This run uses the ASAP7 PDK with modified .lib files. The gates' delay, capacitance and power values were changed, so the results differ from those of the original ASAP7. The other PDK files (.lef, .gds, wire RC) are unchanged.

<file path="src/rtl/key_debounce_array.sv">
// key_debounce_array: N-key 2-FF synchroniser, shared tick prescaler, debounce, press/release/long strobes.
// Define KEYDB_AUTOREPEAT_EN to make LONG repeat every REPEAT_TICKS ticks while a key stays held.
module key_debounce_array #(
    parameter int N_KEYS         = 4,
    parameter int TICK_DIV       = 50000,
    parameter int DEBOUNCE_TICKS = 16,
    parameter int LONG_TICKS     = 1000,
    parameter int REPEAT_TICKS   = 200,
    parameter bit KEY_ACTIVE_LOW = 1'b1
) (
    input  logic              CLK,
    input  logic              RST,
    input  logic [N_KEYS-1:0] KEY,
    output logic [N_KEYS-1:0] PRESSED,
    output logic [N_KEYS-1:0] PUSHED,
    output logic [N_KEYS-1:0] RELEASED,
    output logic [N_KEYS-1:0] LONG,
    output logic              TICK
);

    localparam int PW = $clog2(TICK_DIV) + 1;
    localparam int DW = $clog2(DEBOUNCE_TICKS + 1);
    localparam int HW = $clog2(LONG_TICKS + 1);

    localparam logic [PW-1:0] PRESC_LAST = PW'(TICK_DIV - 1);
    localparam logic [DW-1:0] DB_LAST    = DW'(DEBOUNCE_TICKS - 1);
    localparam logic [HW-1:0] HOLD_MAX   = HW'(LONG_TICKS);
    localparam logic [HW-1:0] HOLD_LAST  = HW'(LONG_TICKS - 1);

    if (N_KEYS < 1 || TICK_DIV < 1 || DEBOUNCE_TICKS < 1 ||
        LONG_TICKS < 1 || REPEAT_TICKS < 1) begin : gBadParams
        $error("key_debounce_array: parameter out of range");
    end

    logic [PW-1:0]     prescCount;
    logic [N_KEYS-1:0] syncA;
    logic [N_KEYS-1:0] syncB;

    always_ff @(posedge CLK) begin
        if (RST) begin
            prescCount <= '0;
        end else if (prescCount == PRESC_LAST) begin
            prescCount <= '0;
        end else begin
            prescCount <= prescCount + 1'b1;
        end
    end

    assign TICK = (prescCount == PRESC_LAST);

    // Normalised so that 1 = pressed regardless of pin polarity.
    always_ff @(posedge CLK) begin
        if (RST) begin
            syncA <= '0;
            syncB <= '0;
        end else begin
            syncA <= KEY ^ {N_KEYS{KEY_ACTIVE_LOW}};
            syncB <= syncA;
        end
    end

    for (genvar i = 0; i < N_KEYS; i++) begin : gKey
        logic [DW-1:0] dbCount;
        logic [HW-1:0] holdCount;
        logic          pressedQ;
        logic          pushedQ;
        logic          releasedQ;
        logic          longQ;
        logic          differ;
        logic          flip;

        assign differ = (syncB[i] != pressedQ);
        assign flip   = TICK && differ && (dbCount == DB_LAST);

        always_ff @(posedge CLK) begin
            if (RST) begin
                dbCount   <= '0;
                pressedQ  <= 1'b0;
                pushedQ   <= 1'b0;
                releasedQ <= 1'b0;
            end else begin
                pushedQ   <= 1'b0;
                releasedQ <= 1'b0;
                if (TICK) begin
                    if (!differ) begin
                        dbCount <= '0;
                    end else if (flip) begin
                        dbCount   <= '0;
                        pressedQ  <= ~pressedQ;
                        pushedQ   <= ~pressedQ;
                        releasedQ <= pressedQ;
                    end else begin
                        dbCount <= dbCount + 1'b1;
                    end
                end
            end
        end

`ifdef KEYDB_AUTOREPEAT_EN
        localparam int RW = $clog2(REPEAT_TICKS + 1);
        localparam logic [RW-1:0] REP_LAST = RW'(REPEAT_TICKS - 1);

        logic [RW-1:0] repCount;

        always_ff @(posedge CLK) begin
            if (RST) begin
                holdCount <= '0;
                repCount  <= '0;
                longQ     <= 1'b0;
            end else begin
                longQ <= 1'b0;
                if (TICK) begin
                    // A debounce flip on this tick wins over any hold event.
                    if (flip || !pressedQ) begin
                        holdCount <= '0;
                        repCount  <= '0;
                    end else if (holdCount != HOLD_MAX) begin
                        holdCount <= holdCount + 1'b1;
                        longQ     <= (holdCount == HOLD_LAST);
                    end else if (repCount == REP_LAST) begin
                        repCount <= '0;
                        longQ    <= 1'b1;
                    end else begin
                        repCount <= repCount + 1'b1;
                    end
                end
            end
        end
`else
        always_ff @(posedge CLK) begin
            if (RST) begin
                holdCount <= '0;
                longQ     <= 1'b0;
            end else begin
                longQ <= 1'b0;
                if (TICK) begin
                    // A debounce flip on this tick wins over any hold event.
                    if (flip || !pressedQ) begin
                        holdCount <= '0;
                    end else if (holdCount != HOLD_MAX) begin
                        holdCount <= holdCount + 1'b1;
                        longQ     <= (holdCount == HOLD_LAST);
                    end
                end
            end
        end
`endif

        assign PRESSED[i]  = pressedQ;
        assign PUSHED[i]   = pushedQ;
        assign RELEASED[i] = releasedQ;
        assign LONG[i]     = longQ;
    end

endmodule
</file>
<file path="config.mk">
export PLATFORM = asap7
export DESIGN_NAME = key_debounce_array
export DESIGN_NICKNAME = d
export VERILOG_FILES = /design/src/rtl/key_debounce_array.sv
export SDC_FILE = /design/constraint.sdc
export NUM_CORES = 1
export LEC_CHECK = 0
export ABC_CLOCK_PERIOD_IN_PS = 880
export BC_NLDM_LIB_FILES = /design/modified/asap7sc7p5t_AO_RVT_FF_nldm_211120.lib /design/modified/asap7sc7p5t_INVBUF_RVT_FF_nldm_220122.lib /design/modified/asap7sc7p5t_OA_RVT_FF_nldm_211120.lib /design/modified/asap7sc7p5t_SIMPLE_RVT_FF_nldm_211120.lib /design/modified/asap7sc7p5t_SEQ_RVT_FF_nldm_220123.lib
export BUFFER_PORTS_ARGS = -buffer_cell BUFx3_ASAP7_75t_R
export CAP_MARGIN = 25
export CELL_PAD_IN_SITES_DETAIL_PLACEMENT = 1
export CELL_PAD_IN_SITES_GLOBAL_PLACEMENT = 2
export CORE_UTILIZATION = 44
export CORNER = BC
export DETAILED_ROUTE_END_ITERATION = 7
export PLACE_DENSITY = 0.92
export SYNTH_ARGS = -nofsm -noshare
export SYNTH_HDL_FRONTEND = slang
export SYNTH_SLANG_ARGS = --single-unit
</file>
<file path="constraint.sdc">
# times in ps, capacitances in fF
create_clock -name CLK -period 880 [get_ports CLK]
set_input_delay 44 -clock CLK [delete_from_list [all_inputs] [get_ports CLK]]
set_output_delay 44 -clock CLK [all_outputs]
set_load 2 [all_outputs]
</file>
<file path="asap7_excerpts/config.mk">
# Excerpt of asap7/config.mk
# A value set with ?= is a default, which the design's own settings replace.
export DONT_USE_CELLS          = *x1p*_ASAP7* *xp*_ASAP7*
export DONT_USE_CELLS          += SDF* ICG*
export PLACE_DENSITY ?= 0.60
export MIN_ROUTING_LAYER       ?= M2
export MIN_CLK_ROUTING_LAYER   ?= M4
export MAX_ROUTING_LAYER       ?= M7
</file>
<file path="asap7_excerpts/tech.lef">
# Excerpt of asap7/lef/asap7_tech_1x_201209.lef
LAYER M2
  TYPE ROUTING ;
  DIRECTION HORIZONTAL ;
  WIDTH 0.018 ;
  PITCH 0.045 0.036 ;
END M2
LAYER M3
  TYPE ROUTING ;
  DIRECTION VERTICAL ;
  PITCH 0.036 ;
  WIDTH 0.018 ;
END M3
LAYER M4
  TYPE ROUTING ;
  DIRECTION HORIZONTAL ;
  PITCH 0.048 ;
  WIDTH 0.024 ;
END M4
LAYER M5
  TYPE ROUTING ;
  DIRECTION VERTICAL ;
  PITCH 0.048 ;
  WIDTH 0.024 ;
END M5
LAYER M6
  TYPE ROUTING ;
  DIRECTION HORIZONTAL ;
  PITCH 0.064 ;
  WIDTH 0.032 ;
END M6
LAYER M7
  TYPE ROUTING ;
  DIRECTION VERTICAL ;
  PITCH 0.064 ;
  WIDTH 0.032 ;
  TYPE ROUTING ;
  DIRECTION VERTICAL ;
END M7
# Excerpt of asap7/lef/asap7sc7p5t_28_R_1x_220121a.lef
SITE asap7sc7p5t
  CLASS CORE ;
  SIZE 0.054 BY 0.270 ;
END asap7sc7p5t
</file>
<file path="asap7_excerpts/setRC.tcl">
# Excerpt of asap7/setRC.tcl
# kohm/um and fF/um, for estimates until the routed wires are extracted.
set_layer_rc -layer M2 -resistance 4.62311E-02 -capacitance 1.84542E-01
set_layer_rc -layer M3 -resistance 3.63251E-02 -capacitance 1.53955E-01
set_layer_rc -layer M4 -resistance 2.03083E-02 -capacitance 1.89434E-01
set_layer_rc -layer M5 -resistance 1.93005E-02 -capacitance 1.71593E-01
set_layer_rc -layer M6 -resistance 1.18619E-02 -capacitance 1.76146E-01
set_layer_rc -layer M7 -resistance 1.25311E-02 -capacitance 1.47030E-01
set_wire_rc -signal -resistance 3.23151E-02 -capacitance 1.73323E-01
set_wire_rc -clock -resistance 5.13971E-02 -capacitance 1.44549E-01
</file>
<file path="asap7_excerpts/modified/cells.lib">
/* modified .lib: these are not the original PDK's values */
/* An excerpt, not the whole library; the values are the modified ones that the flow read. It holds,
   for a selection of cell families, the type with the most instances after synthesis of run 1. It
   also covers part of the worst setup path after layout of run 1. Delay tables are given for some
   arcs of that path, cut to the rows and columns near its slews and loads. The other tables are
   samples, cut to their first index points. All files have the units and conditions of the first.
   Other cells, attributes and tables are omitted. */
/* /design/modified/asap7sc7p5t_AO_RVT_FF_nldm_211120.lib (modified) */
library (asap7sc7p5t_AO_RVT_FF_nldm_211120) {
  delay_model : table_lookup;
  capacitive_load_unit (1,ff);
  leakage_power_unit : "1pW";
  time_unit : "1ps";
  voltage_unit : "1V";
  nom_voltage : 0.77;
  lu_table_template (delay_template_7x7_x1) {
    variable_1 : input_net_transition;
    variable_2 : total_output_net_capacitance;
  }
  cell (AO21x1_ASAP7_75t_R) {
    area : 0.08748;
    leakage_power () {
      value : 184.534;
    }
    pin (Y) {
      direction : output;
      function : "(A1 * A2) + (B)";
      timing () {
        related_pin : "A1";
        timing_sense : positive_unate;
        timing_type : combinational;
        cell_rise (delay_template_7x7_x1) {
          index_1 ("5, 10, 20");
          index_2 ("0.72, 1.44, 2.88");
          values ( \
            "12.7977, 15.1586, 19.3874", \
            "13.709, 16.0737, 20.2968", \
            "15.2177, 17.6257, 21.8938" \
          );
        }
      }
    }
    pin (A1) {
      direction : input;
      capacitance : 0.868011;
      rise_capacitance : 0.868011;
      fall_capacitance : 0.856236;
    }
    pin (A2) {
      direction : input;
      capacitance : 0.887842;
      rise_capacitance : 0.887842;
      fall_capacitance : 0.887601;
    }
    pin (B) {
      direction : input;
      capacitance : 0.888248;
      rise_capacitance : 0.877545;
      fall_capacitance : 0.888248;
    }
  }
}
/* /design/modified/asap7sc7p5t_INVBUF_RVT_FF_nldm_220122.lib (modified) */
library (asap7sc7p5t_INVBUF_RVT_FF_nldm_211120) {
  lu_table_template (delay_template_7x7_x1) {
    variable_1 : input_net_transition;
    variable_2 : total_output_net_capacitance;
  }
  cell (BUFx10_ASAP7_75t_R) {
    area : 0.20412;
    pin (Y) {
      direction : output;
      function : "A";
      timing () {
        related_pin : "A";
        timing_sense : positive_unate;
        timing_type : combinational;
        cell_rise (delay_template_7x7_x1) {
          index_1 ("80, 160");
          index_2 ("11.52, 23.04, 46.08");
          values ( \
            "50.0839, 56.1135, 66.7187", \
            "61.9994, 68.385, 79.2115" \
          );
        }
      }
    }
    pin (A) {
      direction : input;
      capacitance : 1.89627;
      rise_capacitance : 1.89401;
      fall_capacitance : 1.89627;
    }
  }
  cell (BUFx2_ASAP7_75t_R) {
    area : 0.0729;
    leakage_power () {
      value : 189.613;
    }
    pin (Y) {
      direction : output;
      function : "A";
    }
    pin (A) {
      direction : input;
      capacitance : 0.8194;
      rise_capacitance : 0.8194;
      fall_capacitance : 0.818923;
    }
  }
  cell (BUFx3_ASAP7_75t_R) {
    area : 0.08748;
    pin (Y) {
      direction : output;
      function : "A";
      timing () {
        related_pin : "A";
        timing_sense : positive_unate;
        timing_type : combinational;
        cell_rise (delay_template_7x7_x1) {
          index_1 ("40, 80");
          index_2 ("1.44, 2.88");
          values ( \
            "29.6774, 32.3266", \
            "36.7353, 39.5626" \
          );
        }
      }
    }
    pin (A) {
      direction : input;
      capacitance : 0.984788;
      rise_capacitance : 0.98458;
      fall_capacitance : 0.984788;
    }
  }
  cell (INVx1_ASAP7_75t_R) {
    area : 0.04374;
    leakage_power () {
      value : 79.2574;
    }
    pin (Y) {
      direction : output;
      function : "!A";
      timing () {
        related_pin : "A";
        timing_sense : negative_unate;
        timing_type : combinational;
        cell_rise (delay_template_7x7_x1) {
          index_1 ("80, 160, 320");
          index_2 ("11.52, 23.04, 46.08");
          values ( \
            "55.515, 83.6642, 139.394", \
            "74.955, 109.383, 166.376", \
            "102.013, 147.877, 217.566" \
          );
        }
      }
    }
    pin (A) {
      direction : input;
      capacitance : 0.909342;
      rise_capacitance : 0.909292;
      fall_capacitance : 0.909342;
    }
  }
}
/* /design/modified/asap7sc7p5t_OA_RVT_FF_nldm_211120.lib (modified) */
library (asap7sc7p5t_OA_RVT_FF_nldm_211120) {
  lu_table_template (delay_template_7x7_x1) {
    variable_1 : input_net_transition;
    variable_2 : total_output_net_capacitance;
  }
  cell (OAI21x1_ASAP7_75t_R) {
    area : 0.11664;
    leakage_power () {
      value : 249.083;
    }
    pin (Y) {
      direction : output;
      function : "(!A1 * !A2) + (!B)";
      timing () {
        related_pin : "A1";
        timing_sense : negative_unate;
        timing_type : combinational;
        cell_rise (delay_template_7x7_x1) {
          index_1 ("5, 10");
          index_2 ("0.72, 1.44, 2.88");
          values ( \
            "11.9698, 14.9779, 20.7978", \
            "14.3333, 17.2942, 23.1319" \
          );
        }
      }
    }
    pin (A1) {
      direction : input;
      capacitance : 1.32595;
      rise_capacitance : 1.32595;
      fall_capacitance : 1.31066;
    }
    pin (A2) {
      direction : input;
      capacitance : 1.15444;
      rise_capacitance : 1.15304;
      fall_capacitance : 1.15444;
    }
    pin (B) {
      direction : input;
      capacitance : 1.47541;
      rise_capacitance : 1.47475;
      fall_capacitance : 1.47541;
    }
  }
}
/* /design/modified/asap7sc7p5t_SIMPLE_RVT_FF_nldm_211120.lib (modified) */
library (asap7sc7p5t_SIMPLE_RVT_FF_nldm_250407) {
  lu_table_template (delay_template_7x7) {
    variable_1 : input_net_transition;
    variable_2 : total_output_net_capacitance;
  }
  power_lut_template (power_template_7x7) {
    variable_1 : input_transition_time;
    variable_2 : total_output_net_capacitance;
  }
  cell (AND3x1_ASAP7_75t_R) {
    area : 0.08748;
    cell_leakage_power : 103.817;
    leakage_power () {
      value : 103.817;
    }
    pin (Y) {
      direction : output;
      function : "(A * B * C)";
      timing () {
        related_pin : "A";
        timing_sense : positive_unate;
        timing_type : combinational;
        cell_rise (delay_template_7x7) {
          index_1 ("5, 10");
          index_2 ("0.72, 1.44");
          values ( \
            "16.9965, 19.7588", \
            "18.3515, 21.0985" \
          );
        }
      }
      internal_power () {
        related_pin : "C";
        rise_power (power_template_7x7) {
          index_1 ("5, 10, 20");
          index_2 ("0.72, 1.44, 2.88");
          values ( \
            "0.336776, 0.345922, 0.356958", \
            "0.326846, 0.335893, 0.346963", \
            "0.317632, 0.323551, 0.333412" \
          );
        }
      }
    }
    pin (A) {
      direction : input;
      capacitance : 0.744787;
      rise_capacitance : 0.743761;
      fall_capacitance : 0.744787;
    }
    pin (B) {
      direction : input;
      capacitance : 0.69819;
      rise_capacitance : 0.69819;
      fall_capacitance : 0.685455;
    }
    pin (C) {
      direction : input;
      capacitance : 0.735775;
      rise_capacitance : 0.735775;
      fall_capacitance : 0.722165;
    }
  }
  cell (NAND2x1_ASAP7_75t_R) {
    area : 0.08748;
    cell_leakage_power : 100.041;
    leakage_power () {
      value : 100.041;
    }
    pin (Y) {
      direction : output;
      function : "(!A) + (!B)";
      timing () {
        related_pin : "A";
        timing_sense : negative_unate;
        timing_type : combinational;
        cell_rise (delay_template_7x7) {
          index_1 ("5, 10");
          index_2 ("0.72, 1.44, 2.88");
          values ( \
            "9.46103, 11.9038, 16.6521", \
            "11.4607, 13.918, 18.6987" \
          );
        }
      }
      internal_power () {
        related_pin : "B";
        rise_power (power_template_7x7) {
          index_1 ("5, 10, 20");
          index_2 ("0.72, 1.44");
          values ( \
            "0.370359, 0.404922", \
            "0.337789, 0.367776", \
            "0.326275, 0.344214" \
          );
        }
      }
    }
    pin (A) {
      direction : input;
      capacitance : 1.32715;
      rise_capacitance : 1.32715;
      fall_capacitance : 1.28573;
    }
    pin (B) {
      direction : input;
      capacitance : 1.32908;
      rise_capacitance : 1.3271;
      fall_capacitance : 1.32908;
    }
  }
  cell (NOR2x1_ASAP7_75t_R) {
    area : 0.08748;
    cell_leakage_power : 125.692;
    leakage_power () {
      value : 125.692;
    }
    pin (Y) {
      direction : output;
      function : "(!A * !B)";
      timing () {
        related_pin : "A";
        timing_sense : negative_unate;
        timing_type : combinational;
        cell_rise (delay_template_7x7) {
          index_1 ("5, 10");
          index_2 ("0.72, 1.44");
          values ( \
            "5.90341, 7.54702", \
            "6.96379, 8.65986" \
          );
        }
      }
    }
    pin (A) {
      direction : input;
      capacitance : 1.19838;
      rise_capacitance : 1.15803;
      fall_capacitance : 1.19838;
    }
    pin (B) {
      direction : input;
      capacitance : 1.21461;
      rise_capacitance : 1.21461;
      fall_capacitance : 1.21245;
    }
  }
  cell (OR3x1_ASAP7_75t_R) {
    area : 0.08748;
    cell_leakage_power : 137.605;
    leakage_power () {
      value : 137.605;
    }
    pin (Y) {
      direction : output;
      function : "(A) + (B) + (C)";
      timing () {
        related_pin : "C";
        timing_sense : positive_unate;
        timing_type : combinational;
        cell_fall (delay_template_7x7) {
          index_1 ("20, 40");
          index_2 ("0.72, 1.44");
          values ( \
            "31.9393, 35.592", \
            "35.5874, 39.3606" \
          );
        }
      }
    }
    pin (A) {
      direction : input;
      capacitance : 0.902099;
      rise_capacitance : 0.902099;
      fall_capacitance : 0.900404;
    }
    pin (B) {
      direction : input;
      capacitance : 0.846198;
      rise_capacitance : 0.830015;
      fall_capacitance : 0.846198;
    }
    pin (C) {
      direction : input;
      capacitance : 0.89185;
      rise_capacitance : 0.873765;
      fall_capacitance : 0.89185;
    }
  }
  cell (OR3x2_ASAP7_75t_R) {
    area : 0.10206;
    pin (Y) {
      direction : output;
      function : "(A) + (B) + (C)";
      timing () {
        related_pin : "C";
        timing_sense : positive_unate;
        timing_type : combinational;
        cell_fall (delay_template_7x7) {
          index_1 ("10, 20");
          index_2 ("11.52, 23.04, 46.08, 92.16");
          values ( \
            "58.4721, 78.748, 117.466, 194.144", \
            "60.8928, 81.1887, 119.913, 196.606" \
          );
        }
      }
    }
    pin (A) {
      direction : input;
      capacitance : 0.903308;
      rise_capacitance : 0.903308;
      fall_capacitance : 0.90188;
    }
    pin (B) {
      direction : input;
      capacitance : 0.846125;
      rise_capacitance : 0.829783;
      fall_capacitance : 0.846125;
    }
    pin (C) {
      direction : input;
      capacitance : 0.887903;
      rise_capacitance : 0.869908;
      fall_capacitance : 0.887903;
    }
  }
  cell (XOR2x2_ASAP7_75t_R) {
    area : 0.16038;
    cell_leakage_power : 410.072;
    leakage_power () {
      value : 410.072;
    }
    pin (Y) {
      direction : output;
      function : "(A * !B) + (!A * B)";
      timing () {
        related_pin : "A";
        timing_sense : non_unate;
        timing_type : combinational;
        cell_rise (delay_template_7x7) {
          index_1 ("5, 10, 20");
          index_2 ("1.44, 2.88");
          values ( \
            "23.9403, 26.6197", \
            "25.461, 28.1447", \
            "28.1058, 30.7917" \
          );
        }
      }
    }
    pin (A) {
      direction : input;
      capacitance : 1.20495;
      rise_capacitance : 1.11165;
      fall_capacitance : 1.20495;
    }
    pin (B) {
      direction : input;
      capacitance : 1.30891;
      rise_capacitance : 1.30891;
      fall_capacitance : 1.30099;
    }
  }
}
/* /design/modified/asap7sc7p5t_SEQ_RVT_FF_nldm_220123.lib (modified) */
library (asap7sc7p5t_SEQ_RVT_FF_nldm_220123) {
  lu_table_template (delay_template_7x7) {
    variable_1 : input_net_transition;
    variable_2 : total_output_net_capacitance;
  }
  power_lut_template (passive_power_template_7x1) {
    variable_1 : input_transition_time;
  }
  cell (DFFHQNx1_ASAP7_75t_R) {
    area : 0.2916;
    leakage_power () {
      value : 242.624;
    }
    pin (QN) {
      direction : output;
      function : "IQN";
      timing () {
        related_pin : "CLK";
        timing_sense : non_unate;
        timing_type : rising_edge;
        cell_fall (delay_template_7x7) {
          index_1 ("20, 40, 80");
          index_2 ("2.88, 5.76");
          values ( \
            "53.1337, 63.4135", \
            "57.6808, 67.9603", \
            "63.6788, 73.9675" \
          );
        }
      }
    }
    pin (CLK) {
      direction : input;
      capacitance : 0.584651;
      rise_capacitance : 0.579543;
      fall_capacitance : 0.584651;
      internal_power () {
        when : "(!D * !QN)";
        fall_power (passive_power_template_7x1) {
          index_1 ("5, 10");
          values ( \
            "0.875926, 0.868855" \
          );
        }
      }
    }
    pin (D) {
      direction : input;
      capacitance : 0.695912;
      rise_capacitance : 0.695912;
      fall_capacitance : 0.693567;
    }
    ff (IQN,IQNN) {
      clocked_on : "CLK";
      next_state : "!D";
    }
  }
}
</file>
The following results are with the modified .lib, not the original.
* Use of the excerpt's cells after synthesis of run 1
** Instances and area
- DFFHQNx1 :: number 101, area of all instances 29.452 um^2
- INVx1 :: number 57, area of all instances 2.493 um^2
- NAND2x1 :: number 42, area of all instances 3.674 um^2
- AND3x1 :: number 36, area of all instances 3.149 um^2
- BUFx2 :: number 34, area of all instances 2.479 um^2
- OR3x1 :: number 33, area of all instances 2.887 um^2
- AO21x1 :: number 30, area of all instances 2.624 um^2
- NOR2x1 :: number 26, area of all instances 2.274 um^2
- OAI21x1 :: number 21, area of all instances 2.449 um^2
- XOR2x2 :: number 10, area of all instances 1.604 um^2
- BUFx3 :: number 3, area of all instances 0.262 um^2
- types not in the excerpt (26) :: number 162, area of all instances 18.371 um^2
- total :: number 555, area of all instances 71.719 um^2

* Cell delays on the worst setup path of the routed design of run 1
Extracted parasitics: loads include the wires, and delays are computed at the effective capacitance, not at the whole load.
** Start of the path
- Path kind :: register -> output
- Launch clock arrival :: 83.6 ps
** Arc by arc
- DFFHQNx1 :: timing arc CLK->QN, transitions rise->fall, input wire delay 0.0 ps, input transition 34.5 ps, load 4.29 fF, cell delay 61.2 ps
- OR4x1 :: timing arc C->Y, transitions fall->fall, input wire delay 0.4 ps, input transition 38.1 ps, load 1.98 fF, cell delay 50.1 ps
- OR3x1 :: timing arc C->Y, transitions fall->fall, input wire delay 0.2 ps, input transition 24.7 ps, load 0.97 fF, cell delay 34.1 ps
- OR3x2 :: timing arc C->Y, transitions fall->fall, input wire delay 0.0 ps, input transition 14.9 ps, load 42.06 fF, cell delay 105.1 ps
- INVx1 :: timing arc A->Y, transitions fall->rise, input wire delay 4.4 ps, input transition 173.6 ps, load 19.25 fF, cell delay 99.7 ps
- BUFx10 :: timing arc A->Y, transitions rise->rise, input wire delay 1.1 ps, input transition 143.6 ps, load 21.63 fF, cell delay 62.6 ps
- BUFx3 :: timing arc A->Y, transitions rise->rise, input wire delay 6.4 ps, input transition 42.4 ps, load 2.16 fF, cell delay 31.4 ps
** End of the path
- Arrival :: 540.5 ps
- Required time :: 836.0 ps
- Setup slack :: 295.5 ps

The following results are with the modified .lib, not the original.
==> out/qor.yml, run 1 <==
cts:
  postCtsSetupBuffers: 0
  cts_buffers: 9
  cts_root_buf: "BUFx4"
  clock_path_buffers: 2
  cts_tree: "done"
  cts_sinks: 101
  clkTransAtPathRegs_ps: 35
  clk_latency_ps: 84
  cts-htree-levels: 3
routing:
  postRouteAntennaNets: 0
  drt_iter0_markers: 105
  firstDrtPassIters: 3
  drt-wirelength-per-cell_um: 1.89
  vias: 4662
  vias_per_cell: 7.11
  drc: 0
  drt_wl_total_um: 1240
timing:
  setup_viol: 0
  max_slew_margin_pct: 36.9
  tightest_slew_ps: 202
  tns_ps: 0
  hold_viol: 0
  timing.final.crit_period_ps: 585
  clock.fmax_mhz: 1710
  rsz0062_at_grt: "no"
  fin_skew_ps: 5.62
  slew_violations: 0
  finalCritPeriodShare_pct: 66.4
synthesis:
  netlist_area_um2: 71.7
  syn_nets: 561
  async_reset_ff_share_pct: 0
  synth-main-ff-cell: "DFFHQNx1"
  yosysSeqAreaShare_pct: 41.1
  syn_area_per_cell_um2: 0.129
  synthCells: 555
  synth_seq_cells: 101
  ys.warnings.count: 1
  synthDistinctLibCells: 37
pwr:
  internal_power_uw: 264
  p_per_area_nw_per_um2: 4450
  p_comb_share_pct: 3.7
  swShare_pct: 21.5
  p_switching_uw: 72.5
  seqPwrFrac_pct: 62.1
  p_leak_uw: 0.0871
  p_clk_share_pct: 34.2
  total_power_uw: 337
  irDropWorstVdd_mv: 1.30
placed_design:
  dp_hpwl_um: 870
  gp_congestion: 0.533
  io_buffers: 22
grt:
  grt_pass1_vias: 4672
  gr-total-overflow: 0
  grt_max_degree: 40
  grt_usage_pct: 7.29
  grt_pass1_wl_um: 2080
worst_setup_path:
  worstPathCellList: "OR4x1, OR3x1, OR3x2, INVx1, BUFx10, BUFx3"
  worst-path-buf-inv: 3
  cp.arrival_ps: 541
  worst-endpoint-required_ps: 836
  cpPeakStageDelay_ps: 105
  crit_path_start_kind: "register"
  crit_type: "reg2out"
  cp_max_fo: 39
  cpMaxStageDelayCell: "OR3x2"
  critPathTopFamily: "buffers and inverters"
  end_kind: "output port"
floorplan:
  num_io_pins: 23
  core-area_um2: 158
  fp.dieArea_um2: 218
  rows: 46
  die_w_um: 14.8
  start_util_pct: 45.5
  die_y_um: 14.8
final_layout:
  area_growth_pct: 5.63
  drive_gt1_share_pct: 22.3
  fin_util_pct: 48.1
  diodes: 0
  nNetsFinal: 566
  fill_cells: 1027
flow_run:
  max-cap-violations: 0
min_path:
  hp-class: "in2reg"
status:
  status: "finished, final reports clean"
routing by layer:
layer / global-route usage (%) / routed length, µm / part of all wire, % / up-vias
M7: 0 / 0 / 0 / -
M6: 0 / 0 / 0 / 0
M5: 2.46 / 30 / 2.4 / 0
M4: 1.57 / 54 / 4.4 / 30
M3: 15.4 / 631 / 51 / 137
M2: 15.9 / 521 / 42 / 2570
M1: - / - / - / 1925
final timing paths:
path	endpoint	cells past startpoint	from	slack, ps
setup / recovery	TICK	6	prescCount[14]	295
hold / removal	syncA[3]	4	KEY[3]	4
setup reg to reg	gKey[3].holdCount[0]	8	prescCount[14]	336
hold reg to reg	syncB[1]	1	syncA[1]	35
layout make-up:
class                           count  area (µm²)  area share [%]
Clock buffer                       11        1.17            1.54
Timing Repair Buffer               32        2.78            3.68
Tap cell                           92        2.68            3.54
Multi-Input combinational cell    359        36.9            48.7
Sequential cell                   101        29.5            38.9
Inverter                           57        2.49            3.29
Clock inverter                      4       0.277           0.366
through the flow:
stage | setup WS, ps | instance area [µm²] | instances | hold WS [ps]
after detailed placement | 341 | 73.7 | 632 | 36.9
after CTS | 294 | 75.8 | 656 | 1.05
after global routing | 274 | 75.8 | 656 | 1.40
final | 295 | 75.8 | 656 | 4.23
after floorplan | 513 | 71.7 | 555 | 36.5
after global placement | 344 | 73.5 | 631 | 36.6
worst register-to-register path, stage delays in order (launching register included):
cell and delay (ps):
DFFHQNx1 61, OR4x1 51, OR3x1 34, OR3x2 105
INVx1 104, BUFx10 64, AND2x2 44, AND4x1 39
OA21x2 30
cell usage in the layout (no fill, tap or decap), types with 2 or more instances in the layout:
| master | netlist | routed |
|---|---|---|
| DFFHQNx1 | 101 | 101 |
| OR3x1 | 33 | 32 |
| NAND2x1 | 42 | 42 |
| INVx1 | 57 | 57 |
| AND3x1 | 36 | 36 |
| OA21x2 | 16 | 16 |
| XOR2x2 | 10 | 10 |
| AND2x2 | 16 | 16 |
| OR2x2 | 12 | 12 |
| OA211x2 | 11 | 11 |
| AO21x1 | 30 | 30 |
| OR5x1 | 7 | 7 |
| AOI211x1 | 3 | 3 |
| AND5x1 | 7 | 7 |
| INVx3 | 0 | 3 |
| BUFx4 | 0 | 9 |
| AOI21x1 | 28 | 28 |
| OR4x1 | 20 | 20 |
| NOR2x1 | 26 | 26 |
| OR3x4 | 2 | 2 |
| BUFx2 | 34 | 10 |
| AND4x1 | 18 | 18 |
| NOR3x1 | 4 | 4 |
| AOI22x1 | 2 | 2 |
| BUFx3 | 3 | 22 |
| XNOR2x2 | 3 | 3 |
| OR5x2 | 2 | 2 |
| OAI21x1 | 21 | 21 |
registers in the layout (all words and copies together), names as in the netlist:
register / flops
gKey.dbCount: 20
gKey.holdCount: 40
gKey.longQ: 4
gKey.pressedQ: 4
gKey.pushedQ: 4
gKey.releasedQ: 4
prescCount: 17
syncA: 4
syncB: 4
cell families after synthesis:
kind of cell	synth area share (%)
AOI/OAI and AO/OA	18.3
xor gates and xnor gates	2.91
buffers and inverters	7.50
DFF	41.1
and+or+nand+nor	30.2
what timing repair did:
action,4_1_cts,5_1_grt
hold buffers,9,0
gates resized for setup,0,0
hold endpoints to repair,4,0
Yosys cell counts, types with 4 or more instances:
cell	instances	area (µm²)
DFFHQNx1	101	29.5
INVx1	57	2.49
NAND2x1	42	3.67
AND3x1	36	3.15
BUFx2	34	2.48
OR3x1	33	2.89
AO21x1	30	2.62
AOI21x1	28	3.27
NOR2x1	26	2.27
OAI21x1	21	2.45
OR4x1	20	2.04
AND4x1	18	1.84
AND2x2	16	1.40
OA21x2	16	1.63
OR2x2	12	1.05
OA211x2	11	1.28
XOR2x2	10	1.60
AND5x1	7	0.816
OR5x1	7	0.816
NOR3x1	4	0.642
power by group through the flow:
stage	combinational, µW	clock (µW)	sequential, µW
floorplan	9.91	0	217
detailed placement	11.2	0	217
finish	12.4	115	209
CTS	12.5	118	209
global placement	11.1	0	217
global route	13.0	122	209
Note: power is estimated with default switching activity, not from simulation.
==> run 2, diff against run 1 <==
ABC_CLOCK_PERIOD_IN_PS = 490   (was 880)
CORE_UTILIZATION = 37   (was 44)
PLACE_DENSITY = 0.83   (was 0.92)
clock period = 490 ps   (was 880 ps; I/O delays follow)
The following results are with the modified .lib, not the original.
==> run 2 against run 1 <==
Setup slack worse by 250 ps; total power is 79% higher; clock power is 77% higher; global-route usage is 0.99 points lower; core utilization is 7.9 points lower; worst hold slack worse by 0.067 ps; design area is 1.3% higher; critical path type unchanged; count of clock-buffer cells in the layout is 1 lower.
==> out/qor.yml, run 2 (synthesis results as in run 1) <==
pwr:
  irDropWorstVdd_mv: 1.97  # was 1.30 mV
  total_power_uw: 604  # was 337 µW
  p_leak_uw: 0.0885  # was 0.0871 µW
  p_per_area_nw_per_um2: 7870  # was 4450 nW/µm²
cts:
  cts_tree: "done"  # unchanged
  cts_root_buf: "BUFx4"  # unchanged
  cts_buffers: 9  # unchanged
  cts_resized: 0  # unchanged
  cts_sinks: 101  # unchanged
  postCtsSetupBuffers: 0  # unchanged
  clock_path_buffers: 2  # unchanged
  clkTransAtPathRegs_ps: 36  # was 35 ps
  clk_latency_ps: 87  # was 84 ps
  cts_hold_buf: 15  # was 9
  cts-htree-levels: 3  # unchanged
timing:
  rsz0062_at_grt: "no"  # unchanged
  finalCritPeriodShare_pct: 91.3
  max_slew_margin_pct: 48.0  # was 36.9%
  tns_ps: 0  # unchanged
  hold_ws_ps: 4.16  # was 4.23 ps
  timing.final.crit_period_ps: 447
  setup_viol: 0  # unchanged
  clock.fmax_mhz: 2240
  tightest_slew_ps: 167  # was 202 ps
  setup_slack_ps: 42.7  # was 295 ps
  fin_skew_ps: 7.19  # was 5.62 ps
  hold_viol: 0  # unchanged
  slew_violations: 0  # unchanged
routing:
  firstDrtPassIters: 3  # unchanged
  postRouteAntennaNets: 0  # unchanged
  vias: 4619  # was 4,662
  drt_iter0_markers: 85  # was 105
  drt_wl_total_um: 1250  # was 1240 µm
  dr_wl_m3_um: 621  # was 631 µm
  vias_per_cell: 6.83  # was 7.11
  m2_length_um: 540  # was 521 µm
  drt-wirelength-per-cell_um: 1.85  # was 1.89 µm
  drc: 0  # unchanged
  m4_length_um: 62  # was 54 µm
final_layout:
  final_cell_mix: "101 x DFFHQNx1, 57 x INVx1, 42 x NAND2x1"  # unchanged
  area_growth_pct: 6.97  # was 5.63%
  diodes: 0  # unchanged
  drive_gt1_share_pct: 23.7  # was 22.3%
  nNetsFinal: 575  # was 566
  fill_cells: 1170  # was 1,027
  reg_top3: "gKey.holdCount x40, gKey.dbCount x20, prescCount x17"  # unchanged
  largest_reg_flops: 40  # unchanged
  fin_util_pct: 40.1  # was 48.1%
  layout_commonest_cell: "DFFHQNx1"  # unchanged
  largest_register: "gKey.holdCount"  # unchanged
min_path:
  min_to: "syncA[3]"  # unchanged
  hp-start: "KEY[3]"  # unchanged
  min_delay_path_depth: 5  # was 4
  hp-class: "in2reg"  # unchanged
worst_setup_path:
  worst-endpoint-required_ps: 466  # was 836 ps
  cp.arrival_ps: 423  # was 541 ps
  crit_type: "reg2out"  # unchanged
  r2r_cells: 7  # was 8
  crit_path_start_kind: "register"  # unchanged
  r2r_setup_slack_ps: 83  # was 336 ps
  r2r-end: "gKey[3].holdCount[8]"  # was gKey[3].holdCount[0]
  reg2reg_from: "prescCount[14]"  # unchanged
  cp_max_fo: 13  # was 39
  end_kind: "output port"  # unchanged
grt:
  grt_usage_pct: 6.30  # was 7.29%
  m3_usage_pct: 12.8  # was 15.4%
  grt_max_degree: 32  # was 40
  busiest_layer: "M2"  # unchanged
  use_m2_pct: 14.2  # was 15.9%
  grt_pass1_vias: 4444  # was 4,672
  grtUsagem4_pct: 1.97  # was 1.57%
  grt_pass1_wl_um: 2070  # was 2080 µm
  gr-total-overflow: 0  # unchanged
placed_design:
  io_buffers: 22  # unchanged
  gp_congestion: 0.544  # was 0.533
  dp_hpwl_um: 880  # was 870 µm
  pre_cts_ws_ps: 94.4  # was 341 ps
floorplan:
  rows: 51  # was 46
  num_io_pins: 23  # unchanged
  die_w_um: 15.9  # was 14.8 µm
  die_y_um: 15.9  # was 14.8 µm
  fp.dieArea_um2: 254  # was 218 µm²
  start_util_pct: 37.5  # was 45.5%
  core-area_um2: 191  # was 158 µm²
flow_run:
  max-cap-violations: 0  # unchanged
status:
  status: "finished, final reports clean"  # unchanged
-- run 2: area by class of cell --
| class | count | area, µm² | area share [%] |
|---|---|---|---|
| multi-input combinational | 359 | 36.9 | 48.1 |
| sequential | 101 | 29.5 | 38.4 |
| timing repair buffer | 41 | 3.48 | 4.54 |
| tap | 102 | 2.97 | 3.88 |
| inverter | 57 | 2.49 | 3.25 |
| clock buffer | 10 | 0.991 | 1.29 |
| clock inverter | 6 | 0.423 | 0.551 |
-- run 2: worst max-delay path, stage by stage, from the launching register on --
cell and delay, ps:
DFFHQNx1 61, OR4x1 50, OR3x1 34, OR3x2 62
INVx1 47, BUFx3 47, BUFx3 30
-- run 2: worst max path at each step --
stage / from / to / slack, ps / depth (start not counted)
floorplan: prescCount[0] / prescCount[16] / 123 / 6
global placement: prescCount[14] / gKey[3].holdCount[7] / 99 / 7
detailed placement: prescCount[14] / gKey[3].holdCount[7] / 94 / 7
CTS: prescCount[14] / TICK / 39 / 6
global route: prescCount[8] / TICK / 25 / 6
finish: prescCount[14] / TICK / 43 / 6
-- run 2: metal layers --
| metal | part of all wire, % | vias up |
|---|---|---|
| M1 | - | 1944 |
| M2 | 43 | 2516 |
| M3 | 50 | 133 |
| M4 | 5.0 | 26 |
| M5 | 1.9 | 0 |
| M6 | 0 | 0 |
| M7 | 0 | - |
-- run 2: metrics by stage --
step | area (µm²) | std cells
3_5_place_dp | 74.2 | 645
6_report | 76.7 | 676
5_1_grt | 76.7 | 676
3_3_place_gp | 74.2 | 645
4_1_cts | 76.7 | 676
2_1_floorplan | 71.7 | 555
-- run 2: power by group --
part / total (µW) / switching (µW) / internal, µW
sequential: 376 / 2.82 / 373
combinational: 24.1 / 12.8 / 11.2
clock: 204 / 121 / 82.6
total: 604 / 137 / 467
==> run 3, diff against run 2 <==
ABC_AREA = 1   (was unset)
BUFFER_PORTS_ARGS = unset   (was -buffer_cell BUFx3_ASAP7_75t_R)
CORE_UTILIZATION = 38   (was 37)
DONT_BUFFER_PORTS = 1   (was unset)
PLACE_DENSITY = 0.85   (was 0.83)
SLEW_MARGIN = 10   (was unset)
The following results are with the modified .lib, not the original.
==> run 3 against run 2 <==
Wire length is 20% higher; area after synthesis is 24% higher; total power is 1.8% higher; design area is 20% higher; maximum frequency is 38% higher; combinational power is 2% higher; largest cell class unchanged; global-route usage is 0.097 points higher; largest power group unchanged; highest routed layer unchanged; via count is 15% higher; sequential cell count stayed put; core utilization hardly changed; worst hold slack worse by 1.6 ps; count of clock-buffer cells in the layout is 3 higher.
==> out/qor.yml, run 3 <==
status:
  status: "finished, final reports clean"  # unchanged
routing:
  postRouteAntennaNets: 0  # unchanged
  drt_wl_total_um: 1490  # was 1250 µm
  drc: 0  # unchanged
  firstDrtPassIters: 3  # unchanged
  drt-wirelength-per-cell_um: 1.73  # was 1.85 µm
  drt_iter0_markers: 57  # was 85
  vias_per_cell: 6.15  # was 6.83
  vias: 5290  # was 4,619
pwr:
  p_per_area_nw_per_um2: 6660  # was 7870 nW/µm²
  total_power_uw: 615  # was 604 µW
  p_leak_uw: 0.107  # was 0.0885 µW
  irDropWorstVdd_mv: 1.88  # was 1.97 mV
synthesis:
  yosysSeqAreaShare_pct: 33.2  # was 41.1%
  synth-main-ff-cell: "DFFHQNx1"  # unchanged
  async_reset_ff_share_pct: 0  # unchanged
  netlist_area_um2: 88.7  # was 71.7 µm²
  yosysTopAreaCell: "DFFHQNx1"  # unchanged
  yosysTopAreaCellShare_pct: 33.2  # was 41.1%
  syn_nets: 749  # was 561
  synth.most_common_cell: "NOR2x1"  # was DFFHQNx1
  synthCells: 743  # was 555
  synth.area.top_cells: "DFFHQNx1 33%, NOR2x1 19%, NOR3x1 7.4%, INVx1 6.8%, XOR2x2 4.0%"  # was DFFHQNx1 41%, NAND2x1 5.1%, AOI21x1 4.6%, AND3x1 4.4%, OR3x1 4.0%
  synth_common_cells: "190 x NOR2x1, 138 x INVx1, 101 x DFFHQNx1"  # was 101 x DFFHQNx1, 57 x INVx1, 42 x NAND2x1
  syn_area_per_cell_um2: 0.119  # was 0.129 µm²
  synthDistinctLibCells: 30  # was 37
  synth_seq_cells: 101  # unchanged
  ys.warnings.count: 1  # unchanged
final_layout:
  area_growth_pct: 4.16  # was 6.97%
  largest_reg_flops: 40  # unchanged
  nNetsFinal: 749  # was 575
  reg_top3: "gKey.holdCount x40, gKey.dbCount x20, prescCount x17"  # unchanged
  final_cell_mix: "190 x NOR2x1, 138 x INVx1, 101 x DFFHQNx1"  # was 101 x DFFHQNx1, 57 x INVx1, 42 x NAND2x1
  largest_register: "gKey.holdCount"  # unchanged
  drive_gt1_share_pct: 16.7  # was 23.7%
  instances_no_fill: 860  # was 676
  diodes: 0  # unchanged
  layout_commonest_cell: "NOR2x1"  # was DFFHQNx1
timing:
  tns_ps: 0  # unchanged
  rsz0062_at_grt: "no"  # unchanged
  hold_viol: 0  # unchanged
  tightest_slew_ps: 111  # was 167 ps
  max_slew_margin_pct: 65.3  # was 48.0%
  slew_violations: 0  # unchanged
  setup_viol: 0  # unchanged
  finalCritPeriodShare_pct: 66.1  # was 91.3%
  clock.fmax_mhz: 3090  # was 2240 MHz
  fin_skew_ps: 7.44  # was 7.19 ps
  timing.final.crit_period_ps: 324  # was 447 ps
worst_setup_path:
  crit_path_start_kind: "register"  # unchanged
  cp.arrival_ps: 398  # was 423 ps
  critPathTopFamily: "simple AND/OR/NAND/NOR gates"  # unchanged
  worstPathCellList: "NAND2x2, NOR3x1, INVx1, NOR3x1, NAND2x1, NOR3x1, NOR2x1, NOR2x1, NOR2x1"  # was OR4x1, OR3x1, OR3x2, INVx1, BUFx3, BUFx3
  cpPeakStageDelay_ps: 73  # was 62 ps
  end_kind: "register"  # was output port
  cpMaxStageDelayCell: "DFFHQNx1"  # was OR3x2
  crit_type: "reg2reg"  # was reg2out
  worst-endpoint-required_ps: 564  # was 466 ps
  worst-path-buf-inv: 1  # was 3
  cp_max_fo: 12  # was 13
min_path:
  hp-class: "in2reg"  # unchanged
floorplan:
  core-area_um2: 230  # was 191 µm²
  num_io_pins: 23  # unchanged
  die_y_um: 17.3  # was 15.9 µm
  start_util_pct: 38.5  # was 37.5%
  rows: 56  # was 51
  die_w_um: 17.3  # was 15.9 µm
  fp.dieArea_um2: 298  # was 254 µm²
cts:
  clock_path_buffers: 2  # unchanged
  cts_root_buf: "BUFx4"  # unchanged
  cts_tree: "done"  # unchanged
  clkTransAtPathRegs_ps: 36  # about the same
  cts_sinks: 101  # unchanged
  cts-htree-levels: 3  # unchanged
  postCtsSetupBuffers: 0  # unchanged
  clk_latency_ps: 87  # about the same
  cts_buffers: 9  # unchanged
  cts_hold_buf: 20  # was 15
grt:
  grt_pass1_wl_um: 2520  # was 2070 µm
  grt_max_degree: 40  # was 32
  grt_pass1_vias: 5448  # was 4,444
  grt_usage_pct: 6.40  # was 6.30%
  gr-total-overflow: 0  # unchanged
placed_design:
  io_buffers: 0  # was 22
  gp_congestion: 0.542  # was 0.544
  dp_cells: 824  # was 645
  dp_hpwl_um: 1120  # was 880 µm
flow_run:
  max-cap-violations: 0  # unchanged
[run 3: cell type report]
class,count,area (µm²)
flip-flops and latches,101,29.5
clock inverters,3,0.219
repair buffers,21,1.65
well taps,112,3.27
clock buffers,13,1.31
inverters,142,6.27
multi-input cells,468,50.2
fillers,1432,138
[run 3: metrics by stage]
stage	area (µm²)	worst slack [ps]	utilization [%]	hold WS [ps]
after floorplan	88.7	230	-	17.8
after global placement	89.3	172	38.8	18.2
after detailed placement	89.3	167	38.8	18.2
after CTS	92.4	164	40.1	1.18
after global routing	92.4	150	40.1	1.39
final	92.4	166	40.1	2.61
[run 3: where the power goes]
group | switching (µW) | internal, µW | leakage [µW]
Combinational | 14.5 | 10.0 | 0.0773
Sequential | 1.59 | 373 | 0.0268
Clock | 118 | 98.3 | 0.00247
Total | 134 | 481 | 0.107
[run 3: cell families (layout without fill, tap and decap cells)]
logic type,count (synthesis),after routing,share of synthesized area (%)
AO/OA/AOI/OAI,73,73,9.80
AND/OR/NAND/NOR,368,368,41.9
buffers and inverters,174,179,10.2
XOR/XNOR,27,27,4.88
flip-flops,101,101,33.2
[run 3: metal layers]
| layer | track usage [%] | wire (µm) |
|---|---|---|
| M4 | 1.61 | 55 |
| M3 | 14.1 | 785 |
| M6 | 0 | 0 |
| M5 | 1.58 | 25 |
| M2 | 13.6 | 627 |
| M7 | 0 | 0 |
[run 3: worst register-to-register path: stages (launching register included)]
cell and delay, ps:
DFFHQNx1 73, NAND2x2 33, NOR3x1 24, INVx1 13
NOR3x1 41, NAND2x1 70, NOR3x1 29, NOR2x1 13
NOR2x1 10, NOR2x1 7
[run 3: path summary, 6_finish.rpt]
kind,startpoint,endpoint,slack [ps],cells after the start
worst max-delay path,prescCount[4],gKey[2].holdCount[9],166,9
worst min-delay path,RST,syncB[1],3,3
worst max register to register,prescCount[4],gKey[2].holdCount[9],166,9
worst min register to register,syncA[0],syncB[0],36,1
